## src/rtl/bank_reader.sv

```systemverilog
`timescale 1ns/1ps
`default_nettype none
// ============================================================================
// bank_reader : strided bank read initiator with 2-entry credit-gated FWFT FIFO
// Rev 1.0
// ============================================================================
module bank_reader #(
  parameter int W = 128,
  parameter int A = 9
) (
  input  logic         clk,
  input  logic         rst_n,
  input  logic         start_i,
  input  logic         abort_i,
  input  logic [A-1:0] base_addr_i,
  input  logic [A-1:0] stride_i,
  input  logic [A:0]   count_i,
  output logic         busy_o,
  output logic         done_o,
  output logic         rd_en_o,
  output logic [A-1:0] rd_addr_o,
  input  logic [W-1:0] rd_word_i,
  output logic         out_valid_o,
  input  logic         out_ready_i,
  output logic [W-1:0] out_data_o,
  output logic         out_last_o
);

  typedef enum logic [1:0] {
    ST_IDLE  = 2'd0,
    ST_RUN   = 2'd1,
    ST_DRAIN = 2'd2
  } state_t;

  state_t         state_q, state_d;
  logic [A-1:0]   addr_q, addr_d;
  logic [A-1:0]   stride_q, stride_d;
  logic [A:0]     remaining_q, remaining_d;
  logic           inflight_q, inflight_d;
  logic           inflight_last_q, inflight_last_d;
  logic           done_q, done_d;

  logic [W-1:0]   data_q [2];
  logic           last_q [2];
  logic           wr_ptr_q;
  logic           rd_ptr_q;
  logic [1:0]     occ_q;

  logic           w_pop;
  logic           w_push;
  logic           w_flush;
  logic           w_issue;
  logic [2:0]     w_credit;
  logic           w_final_issue;

  // Slots already committed: stored words plus the in-flight return, net of this cycle's pop.
  assign w_pop         = out_valid_o & out_ready_i;
  assign w_credit      = {1'b0, occ_q} + {2'b00, inflight_q} - {2'b00, w_pop};
  assign w_flush       = abort_i & (state_q != ST_IDLE);
  assign w_issue       = (state_q == ST_RUN) & ~abort_i & (w_credit < 3'd2);
  assign w_push        = inflight_q & ~w_flush;
  assign w_final_issue = (remaining_q == {{A{1'b0}}, 1'b1});

  always_comb begin
    state_d         = state_q;
    addr_d          = addr_q;
    stride_d        = stride_q;
    remaining_d     = remaining_q;
    inflight_d      = 1'b0;
    inflight_last_d = 1'b0;
    done_d          = 1'b0;
    case (state_q)
      ST_IDLE: begin
        if (start_i && !abort_i) begin
          addr_d      = base_addr_i;
          stride_d    = stride_i;
          remaining_d = count_i;
          if (count_i != '0) begin
            state_d = ST_RUN;
          end else begin
            done_d = 1'b1;
          end
        end
      end
      ST_RUN: begin
        if (abort_i) begin
          state_d = ST_IDLE;
        end else if (w_issue) begin
          addr_d          = addr_q + stride_q;
          remaining_d     = remaining_q - {{A{1'b0}}, 1'b1};
          inflight_d      = 1'b1;
          inflight_last_d = w_final_issue;
          if (w_final_issue) begin
            state_d = ST_DRAIN;
          end
        end
      end
      ST_DRAIN: begin
        if (abort_i) begin
          state_d = ST_IDLE;
        end else if (w_pop && out_last_o) begin
          state_d = ST_IDLE;
          done_d  = 1'b1;
        end
      end
      default: begin
        state_d = ST_IDLE;
      end
    endcase
  end

  always_ff @(posedge clk or negedge rst_n) begin
    if (!rst_n) begin
      state_q         <= ST_IDLE;
      addr_q          <= '0;
      stride_q        <= '0;
      remaining_q     <= '0;
      inflight_q      <= 1'b0;
      inflight_last_q <= 1'b0;
      done_q          <= 1'b0;
    end else begin
      state_q         <= state_d;
      addr_q          <= addr_d;
      stride_q        <= stride_d;
      remaining_q     <= remaining_d;
      inflight_q      <= inflight_d;
      inflight_last_q <= inflight_last_d;
      done_q          <= done_d;
    end
  end

  always_ff @(posedge clk or negedge rst_n) begin
    if (!rst_n) begin
      for (int i = 0; i < 2; i++) begin
        data_q[i] <= '0;
        last_q[i] <= 1'b0;
      end
      wr_ptr_q <= 1'b0;
      rd_ptr_q <= 1'b0;
      occ_q    <= 2'd0;
    end else if (w_flush) begin
      wr_ptr_q <= 1'b0;
      rd_ptr_q <= 1'b0;
      occ_q    <= 2'd0;
    end else begin
      if (w_push) begin
        data_q[wr_ptr_q] <= rd_word_i;
        last_q[wr_ptr_q] <= inflight_last_q;
        wr_ptr_q         <= ~wr_ptr_q;
      end
      if (w_pop) begin
        rd_ptr_q <= ~rd_ptr_q;
      end
      occ_q <= occ_q + {1'b0, w_push} - {1'b0, w_pop};
    end
  end

  // The credit gate must make a push into a full, non-popping FIFO impossible.
  a_no_overflow : assert property (@(posedge clk) disable iff (!rst_n)
    !(w_push && (occ_q == 2'd2) && !w_pop));

  assign busy_o      = (state_q != ST_IDLE);
  assign done_o      = done_q;
  assign rd_en_o     = w_issue;
  assign rd_addr_o   = addr_q;
  assign out_valid_o = (occ_q != 2'd0);
  assign out_data_o  = data_q[rd_ptr_q];
  assign out_last_o  = last_q[rd_ptr_q];

endmodule

`default_nettype wire

```

## config.mk

```make
export PLATFORM = ihp-sg13g2
export DESIGN_NAME = bank_reader
export DESIGN_NICKNAME = d
export VERILOG_FILES = /design/src/rtl/bank_reader.sv
export SDC_FILE = /design/constraint.sdc
export NUM_CORES = 1
export LEC_CHECK = 0
export ABC_CLOCK_PERIOD_IN_PS = 3100
export BUFFER_PORTS_ARGS = -buffer_cell sg13g2_buf_2
export CAP_MARGIN = 10
export CORE_ASPECT_RATIO = 0.6
export CORE_UTILIZATION = 30
export CTS_CLUSTER_SIZE = 6
export DETAILED_ROUTE_END_ITERATION = 7
export HOLD_SLACK_MARGIN = 0.06
export PLACE_DENSITY = 0.55
export SKIP_CTS_REPAIR_TIMING = 1
export SYNTH_ARGS = -nofsm -noshare
export SYNTH_HDL_FRONTEND = slang
export SYNTH_SLANG_ARGS = --single-unit
export TNS_END_PERCENT = 10
```

## constraint.sdc

```tcl
create_clock -name clk -period 3.1 [get_ports clk]
set_clock_uncertainty 0.1 [all_clocks]
set_input_delay 0.465 -clock clk [delete_from_list [all_inputs] [get_ports clk]]
set_output_delay 0.465 -clock clk [all_outputs]
set_load 0.02 [all_outputs]
```

[After elaboration in Yosys (flattened, before gate mapping)]
Index checks and enable logic that the tools add are counted.
Cells by class
  add/subtract/negate cells: 6
  $mul: 0
  divide/modulo/power cells: 0
  order comparisons: 4
  equality and inequality tests: 10
  shift operators: 0
  mux-type cells: 44
  bitwise operators: 11
  reductions and logical operators: 15
Operators by type and width (count)
  $mux 128: 4
  $bwmux 256: 1
  $demux 128 s1: 1
  $mux 10: 3
  $mux 9: 3
  $pmux 10 s2: 1
  $mux 1: 18
  $pmux 9 s2: 1
  $mux 2: 8
  $eq 10x1->1 const B: 1
  $reduce_bool 10->1: 1
  $reduce_bool 2->1: 5
  $sub 10x1->10 const B: 1
  $add 9x9->9: 1
  $ne 3x3->1 const B: 3
  $ne 2x2->1 const B: 4
  $pmux 2 s3: 1
  $and 1x1->1: 5
  $reduce_and 5->1: 1
  $ge 2x2->1 const B: 2
  $not 1->1: 4
  $not 1->2: 2
  $reduce_and 2->1: 2
  $reduce_and 4->1: 1
  other kinds (14): 16
Storage, ports and cells
  bits in registers: 295
  latch bits: 0
  memory bits (writable): 0
  ROM bits: 0
  input port bits: 161
  output and inout port bits: 142
  logic and storage cells: 104
  memories: 0

[Depth between registers and ports, before layout]
Gate-level depths: netlist of the first run.
  depth after elaboration: 8
  gate-level depth with buffers: 9
  depth with buffers taken out: 7

[Worst setup path after synthesis of the first run]
Ideal clock, no wire load.
  path kind: register -> output
  from: register rd_ptr_q
  to: output port out_data_o[106]
  arrival time: 0.950 ns
  slack: 1.585 ns
  cell stages (with the launch flop): 5
  path through: dfrbpq_1 -> buf_1 -> buf_1 -> buf_1 -> mux2_1
On the way
  cells in the longest elaborated chain, start to end: 4
Ends and longest elaborated chain
  start: declaration: line 46  | logic rd_ptr_q;
  start signal: assignment: line 152  | rd_ptr_q <= ~rd_ptr_q;
  $not 1->2 (not written as such): line 167  | assign out_data_o = data_q[rd_ptr_q];
  $mux 128 (not written as such) (3 in a row): line 167
  end: declaration: line 25  | output logic [W-1:0] out_data_o,
No other way between the ends. The select of a mux whose other input is x is not followed.

[Worst setup path in the final report of the first run]
  from: register rd_ptr_q
  to: output port out_data_o[103]
Same word-level chain as after synthesis.

==> flow_metrics.tcl, run 1 <==
set metrics [dict create \
    status "finished clean" \
    yosysTopAreaCell "dfrbpq_1" \
    cts_max_level 3 \
    seqPwrFrac 0.477 \
    powerDensity_nw_per_um2 569 \
    first_global_vias 10100 \
    grtUsageTotal 0.0651 \
    clockPowerShare 0.253 \
    crit_slowest_cell "dfrbpq_1" \
    cts_tree "built" \
    min_delay_path_depth 2 \
    clk_pin_slew_ns 0.02 \
    drtPass1Iterations 4 \
    ys_top_cells_by_area "dfrbpq_1, mux2_1, o21ai_1, buf_2, buf_1" \
    dp_hpwl_um 40800 \
    dr_total_vias 8875 \
    finalCriticalPeriod_ns 2.21 \
    cts_buffers 59 \
    dr.first_iter.drc_count 390 \
    place_congestion 0.498 \
    grt_pass1_wl_um 77500 \
    combPwrFrac 0.270 \
    worstSkewPairLatency_ns 0.28 \
    fin_ws_ns 0.887 \
    cts_root_buffer "buf_16" \
    syn_inst 969 \
    drive_gt1_frac 0.272 \
    drv_fanout 0 \
    drv_cap 0 \
    synthesis.nets 1130 \
    drcViolationCount 0 \
    ys_ff_latch 295 \
    crit_type "flip-flop to output pin" \
    p_switching_mw 4.17 \
    switching_share 0.241 \
    ir_worst_vdd_mv 8.68 \
    reg2regPathDepth 8 \
    ys_warn_count 1 \
    fin_crit_sh 0.714 \
    setup_viol 0 \
    most-common-layout-cells "mux2_1, buf_2, dfrbpq_1" \
    worstPathCellList "buf_1 -> buf_1 -> buf_1 -> mux2_1 -> buf_2" \
    hold_violations 0 \
    start_util 0.307 \
    end_kind "output pin" \
    die_area_um2 103000 \
    syn2layout_area_growth_pct 24.6 \
    critPathMaxFanout 8 \
    drv_slew 0 \
    fin_nets 1557 \
    dp_worst_setup_slack_ns 0.856 \
    start_kind "flip-flop" \
    finalSetupTns_ns 0 \
    synth.distinct_cells 33 \
    wl_per_cell_um 37.5 \
    netlist_area_um2 24300 \
    seq_area_frac_synth 0.594 \
    grt_max_degree 9 \
    tap_cells 0 \
    fmax_mhz 452 \
    hold_path_class "flip-flop to flip-flop" \
    dieHeight_um 256 \
    numClockSinks 295 \
    routed_wl_um 52500 \
    synth.avg_cell_area_um2 25.1 \
    layout_commonest_cell "mux2_1" \
    worstMarginPinSlew_ns 0.580 \
    grt_overflow_total 0 \
    cellLeakagePower_nw 3310 \
    core_um2 79100 \
    slew_headroom 0.769 \
    io_pins 303 \
    cpMostUsedCell "buf_1" \
    p_int_mw 13.1 \
    rows 57 \
    drtAntennaViolNets 0 \
    clockBufferDepth 3 \
    diodes 0 \
    place_area_um2 27300 \
    worst-endpoint-arrival_ns 1.65 \
    fin_util 0.383 \
    viasPerCell 6.33 \
    io_buffers 302 \
    fillerInstances 4702 \
    power.total_mw 17.3 \
    max_stage_delay_ns 0.31 \
    die_w_um 403 \
    yosys_most_used_dff "dfrbpq_1" \
    yosysTopAreaCellShare 0.594 \
    required_ns 2.53 \
    final_area_um2 30300 \
    antenna_found_initial 0 \
    rsz0062_at_grt "no" \
]
logic make-up (layout without fill, tap and decap cells):
logic type,count (synthesis),count (layout),synth area share
multiplexers,396,396,0.296
AO/OA/AOI/OAI,79,79,0.0312
buffers and inverters,83,516,0.0324
flip-flops,295,295,0.594
AND/OR/NAND/NOR,108,108,0.0417
XOR/XNOR,8,8,0.00478
cell usage after synthesis, types with 3 or more instances:
cell	count
mux2_1	396
or2_1	10
nand4_1	5
nand3_1	9
o21ai_1	42
inv_1	12
nor2b_1	4
dfrbpq_1	295
and2_1	8
a22oi_1	12
buf_1	30
xnor2_1	5
a21o_1	4
buf_4	10
nand3b_1	7
nor4_1	6
buf_8	3
a21oi_1	20
nor2_1	27
nor3_1	3
nand2b_1	4
xor2_1	3
buf_2	26
nand2_1	14
per-layer routing:
metal | GRT usage | routed length, um | vias up
Metal1 | - | - | 4564
Metal2 | 0.151 | 27800 | 4252
Metal3 | 0.113 | 24500 | 59
Metal4 | 0 | 273 | 0
Metal5 | 0 | 0 | -
sequential cells by signal, indices dropped and copies added (netlist names):
register / count
data_q: 256
rd_ptr_q: 1
inflight_q: 1
stride_q: 9
wr_ptr_q: 1
occ_q: 2
remaining_q: 10
done_o: 1
last_q: 2
state_q: 2
inflight_last_q: 1
rd_addr_o: 9
per-stage QoR:
stage	cells	hold slack, ns
6_report	1402	0.207
2_1_floorplan	969	0.169
3_3_place_gp	1335	0.185
3_5_place_dp	1335	0.202
5_1_grt	1402	0.222
4_1_cts	1402	0.209
power groups by stage:
stage / logic [mW] / clock network [mW] / registers, mW
2_1_floorplan: 3.17 / 0 / 8.03
3_3_place_gp: 4.73 / 0 / 8.25
3_5_place_dp: 4.74 / 0 / 8.26
4_1_cts: 4.75 / 4.43 / 8.24
5_1_grt: 5.05 / 4.60 / 8.38
6_report: 4.65 / 4.37 / 8.22
critical path: cells and delay by family, from the launching register on:
kind                   cells  cell delay (ns)
buffers and inverters      4             0.83
DFF                        1             0.31
muxes                      1             0.23
area by class of cell:
class / instances / area (um2) / area share
Clock buffer: 65 / 2950 / 0.0973
Clock inverter: 2 / 16.3 / 0.000539
Inverter: 13 / 72.6 / 0.00240
Multi-Input combinational cell: 591 / 9070 / 0.299
Sequential cell: 295 / 14500 / 0.477
Timing Repair Buffer: 436 / 3730 / 0.123
path summary, 6_finish.rpt:
path | slack (ns) | start | endpoint
worst min register to register | 0.21 | remaining_q[9] | remaining_q[9]
worst max register to register | 1.14 | state_q[0] | data_q[23]
worst min-delay path | 0.21 | remaining_q[9] | remaining_q[9]
max in group asynchronous | 1.69 | rst_n | data_q[228]
min in group asynchronous | 0.47 | rst_n | data_q[78]
worst max-delay path | 0.89 | rd_ptr_q | out_data_o[103]
(Power assumes the default switching activity.)
==> run 2: changes to the inputs <==
--- a/config.mk
+++ b/config.mk
@@ -5,7 +5,7 @@
 export SDC_FILE = /design/constraint.sdc
 export NUM_CORES = 1
 export LEC_CHECK = 0
-export ABC_CLOCK_PERIOD_IN_PS = 3100
+export ABC_CLOCK_PERIOD_IN_PS = 1900
 export BUFFER_PORTS_ARGS = -buffer_cell sg13g2_buf_2
 export CAP_MARGIN = 10
 export CORE_ASPECT_RATIO = 0.6
@@ -13,7 +13,7 @@
 export CTS_CLUSTER_SIZE = 6
 export DETAILED_ROUTE_END_ITERATION = 7
 export HOLD_SLACK_MARGIN = 0.06
-export PLACE_DENSITY = 0.55
+export PLACE_DENSITY = 0.57
 export SKIP_CTS_REPAIR_TIMING = 1
 export SYNTH_ARGS = -nofsm -noshare
 export SYNTH_HDL_FRONTEND = slang
==> constraint.sdc (replaced) <==
create_clock -name clk -period 1.9 [get_ports clk]
set_clock_uncertainty 0.1 [all_clocks]
set_input_delay 0.285 -clock clk [delete_from_list [all_inputs] [get_ports clk]]
set_output_delay 0.285 -clock clk [all_outputs]
set_load 0.02 [all_outputs]
==> flow_metrics.tcl, run 2 (same netlist as run 1, synthesis figures left out) <==
set metrics [dict create \
    status "finished clean" \
    layout_commonest_cell "mux2_1" \
    clockBufferDepth 3 \
    worst-endpoint-arrival_ns 1.35 \
    diodes 0 \
    dr_total_vias 8935 \
    tap_cells 0 \
    grtUsageTotal 0.0651 \
    p_switching_mw 6.78 \
    fin_util 0.394 \
    fillerInstances 4676 \
    core_um2 79100 \
    ir_worst_vdd_mv 8.47 \
    antenna_found_initial 0 \
    numClockSinks 295 \
    setup_viol 0 \
    critPathMaxFanout 7 \
    fin_nets 1608 \
    startpoint "abort_i" \
    io_buffers 302 \
    top_layer "Metal4" \
    fin_crit_sh 0.915 \
    wl_metal3_um 25000 \
    cts_buffers 59 \
    largest_reg_flops 256 \
    syn2layout_area_growth_pct 28.4 \
    dp_hpwl_um 40600 \
    drv_slew 0 \
    die_w_um 403 \
    fmax_mhz 575 \
    finalSetupTns_ns 0 \
    whs_ns 0.107 \
    drcViolationCount 0 \
    metal2Wirelength_um 27100 \
    drive_gt1_frac 0.291 \
    grt_max_degree 9 \
    multi_input_area_um2 9070 \
    hold_violations 0 \
    finalCriticalPeriod_ns 1.74 \
    grt_pass1_wl_um 77800 \
    reg_top3 "data_q: 256 flops, remaining_q: 10 flops" \
    drv_fanout 0 \
    start_kind "input port" \
    drv_cap 0 \
    cts_tree "built" \
    switching_share 0.240 \
    io_pins 303 \
    seqPwrFrac 0.475 \
    drtAntennaViolNets 0 \
    grt_overflow_total 0 \
    clk_pin_slew_ns 0.03 \
    p_int_mw 21.5 \
    worstSkewPairLatency_ns 0.28 \
    cts_root_buffer "buf_16" \
    regMostFlops "data_q" \
    end_kind "output pin" \
    rr_startpoint "state_q[0]" \
    place_congestion 0.491 \
    slew_headroom 0.843 \
    cellLeakagePower_nw 3260 \
    rsz0062_at_grt "no" \
    clockPowerShare 0.252 \
    dr.first_iter.drc_count 341 \
    dieHeight_um 256 \
    most-common-layout-cells "mux2_1, buf_2, dfrbpq_1" \
    routed_wl_um 52400 \
    viasPerCell 6.15 \
    combPwrFrac 0.273 \
    first_global_vias 10300 \
    wl_metal4_um 208 \
    wl_per_cell_um 36.1 \
    worstMarginPinSlew_ns 0.394 \
    hold_path_class "input port to flip-flop" \
    cts_max_level 3 \
    crit_type "input port to output pin" \
    drtPass1Iterations 4 \
    rows 57 \
    start_util 0.307 \
    powerDensity_nw_per_um2 905 \
    hp-start "rd_word_i[120]" \
    die_area_um2 103000 \
    register_area_um2 14500 \
    required_ns 1.51 \
]
run 2: cell types whose count changed in the layout (fill, tap and decap cells not counted):
cell	change
buf_2	+27
buf_1	-26
buf_4	+7
buf_8	+7
dlygate4sd3_1	+36
run 2: final timing paths:
path	cells after the start	endpoint	slack, ns
max	6	rd_en_o	0.16
min	2	data_q[120]	0.11
min reg2reg	2	remaining_q[9]	0.20
max in group asynchronous	4	data_q[160]	0.86
max reg2reg	8	data_q[180]	0.31
min in group asynchronous	2	data_q[128]	0.35
run 2: power by group through the flow:
stage	logic, mW	registers [mW]	clock network, mW
after global routing	8.37	13.7	7.48
after CTS	7.82	13.4	7.21
after global placement	7.76	13.4	0
after floorplan	5.17	13.1	0
after detailed placement	7.78	13.5	0
final	7.71	13.4	7.13
run 2: critical path, stage by stage:
cell	delay, ns
dlygate4sd3_1	0.37
buf_2	0.11
nor2_1	0.11
o21ai_1	0.16
inv_1	0.16
buf_2	0.15
run 2: cell type report:
type | instances | share of cell area
multi-input combinational | 591 | 0.291
clock inverter | 2 | 0.000523
timing repair buffer | 487 | 0.149
clock buffer | 65 | 0.0945
inverter | 13 | 0.00233
sequential | 295 | 0.463
run 2: metal layers:
layer   up-vias  global-route usage
Metal5        -                   0
Metal4        0                   0
Metal3       32               0.116
Metal2     4233               0.147
Metal1     4670                   -
run 2: metrics by stage:
stage / area, um2 / instances / power (mW) / setup slack, ns
after floorplan: 24300 / 969 / 18.3 / 0.565
after global placement: 27600 / 1350 / 21.2 / 0.221
after detailed placement: 27600 / 1350 / 21.3 / 0.213
after CTS: 30600 / 1417 / 28.5 / 0.0392
after global routing: 31200 / 1453 / 29.5 / 0.0171
final: 31200 / 1453 / 28.3 / 0.162
==> run 3: changes to the inputs <==
--- a/config.mk
+++ b/config.mk
@@ -14,6 +14,7 @@
 export DETAILED_ROUTE_END_ITERATION = 7
 export HOLD_SLACK_MARGIN = 0.06
 export PLACE_DENSITY = 0.57
+export REMOVE_ABC_BUFFERS = 1
 export SKIP_CTS_REPAIR_TIMING = 1
 export SYNTH_ARGS = -nofsm -noshare
 export SYNTH_HDL_FRONTEND = slang
==> flow_metrics.tcl, run 3 (same netlist as run 1, synthesis figures left out) <==
set metrics [dict create \
    final_area_um2 31300 \
    worstSkewPairLatency_ns 0.28 \
    ir_worst_vdd_mv 8.49 \
    cts_root_buffer "buf_16" \
    diodes 0 \
    largest_reg_flops 256 \
    status "finished clean" \
    start_util 0.307 \
    die_area_um2 103000 \
    io_buffers 302 \
    numClockSinks 295 \
    fmax_mhz 592 \
    drive_gt1_frac 0.290 \
    cts_buffers 59 \
    required_ns 1.51 \
    routed_wl_um 51800 \
    first_global_vias 10300 \
    clk_pin_slew_ns 0.02 \
    crit_type "flip-flop to output pin" \
    cellLeakagePower_nw 3250 \
    slew_headroom 0.861 \
    drcViolationCount 0 \
    setup_viol 0 \
    dr_total_vias 9041 \
    grt_max_degree 9 \
    drv_cap 0 \
    hold_violations 0 \
    dr.first_iter.drc_count 343 \
    io_pins 303 \
    worst-endpoint-arrival_ns 1.30 \
    dp_hpwl_um 40500 \
    drv_fanout 0 \
    start_kind "flip-flop" \
    dieHeight_um 256 \
    die_w_um 403 \
    wl_per_cell_um 35.5 \
    syn2layout_area_growth_pct 28.8 \
    critPathMaxFanout 8 \
    most-common-layout-cells "mux2_1, buf_2, dfrbpq_1" \
    place_area_um2 27600 \
    grt_overflow_total 0 \
    rsz0062_at_grt "no" \
    grt_pass1_wl_um 76700 \
    viasPerCell 6.20 \
    worstMarginPinSlew_ns 0.348 \
    clockBufferDepth 3 \
    powerDensity_nw_per_um2 902 \
    rows 57 \
    reg_top3 "data_q: 256 flops, remaining_q: 10 flops" \
    place_congestion 0.506 \
    finalSetupTns_ns 0 \
    drtPass1Iterations 4 \
    grtUsageTotal 0.0639 \
    drv_slew 0 \
    cts_max_level 3 \
    cts_tree "built" \
    antenna_found_initial 0 \
    fin_crit_sh 0.889 \
    tap_cells 0 \
    fin_nets 1613 \
    regMostFlops "data_q" \
    end_kind "output pin" \
    drtAntennaViolNets 0 \
    layout_commonest_cell "mux2_1" \
    hold_path_class "input port to flip-flop" \
    finalCriticalPeriod_ns 1.69 \
    core_um2 79100 \
]
==> run 3: final timing paths <==
check	from	end	slack, ns	cells after the start
worst max register to register	state_q[0]	rd_addr_o[8]	0.37	7
worst min-delay path	stride_i[2]	stride_q[2]	0.10	2
worst min register to register	remaining_q[7]	remaining_q[7]	0.19	2
worst max-delay path	rd_ptr_q	out_data_o[44]	0.21	4
min in group asynchronous	rst_n	rd_addr_o[6]	0.40	2
max in group asynchronous	rst_n	rd_ptr_q	0.90	4
==> run 3: report_power, final <==
part	internal [mW]	switching, mW	total [mW]
Sequential	12.3	1.06	13.4
Clock	4.96	2.13	7.10
Combinational	4.19	3.55	7.75
==> run 3: per-layer routing <==
metal,GRT usage,vias up,routed length (um)
Metal5,0,-,0
Metal4,0,0,488
Metal3,0.116,52,25000
Metal2,0.141,4321,26300
Metal1,-,4668,-
==> run 3: area by class of cell <==
class / count / area, um2
fill: 4740 / 47800
sequential: 295 / 14500
multi-input combinational: 591 / 9070
timing repair buffer: 492 / 4750
clock buffer: 65 / 2950
inverter: 13 / 72.6
clock inverter: 2 / 16.3
==> run 3: per-stage QoR <==
step	hold slack (ns)	instances	setup WS [ns]	total power, mW	util
final	0.104	1458	0.210	28.3	0.396
after global placement	0.187	1348	0.340	21.2	0.349
after CTS	0.0266	1415	0.0132	28.5	0.387
after global routing	0.0599	1458	0.0200	29.5	0.396
after detailed placement	0.190	1348	0.344	21.3	0.349
after floorplan	0.169	899	-3.29	19.1	-
==> run 3: worst max-delay path, stage by stage (launching register included) <==
cell      delay, ns
dfrbpq_1       0.30
buf_1          0.22
buf_2          0.20
mux2_1         0.20
buf_2          0.11
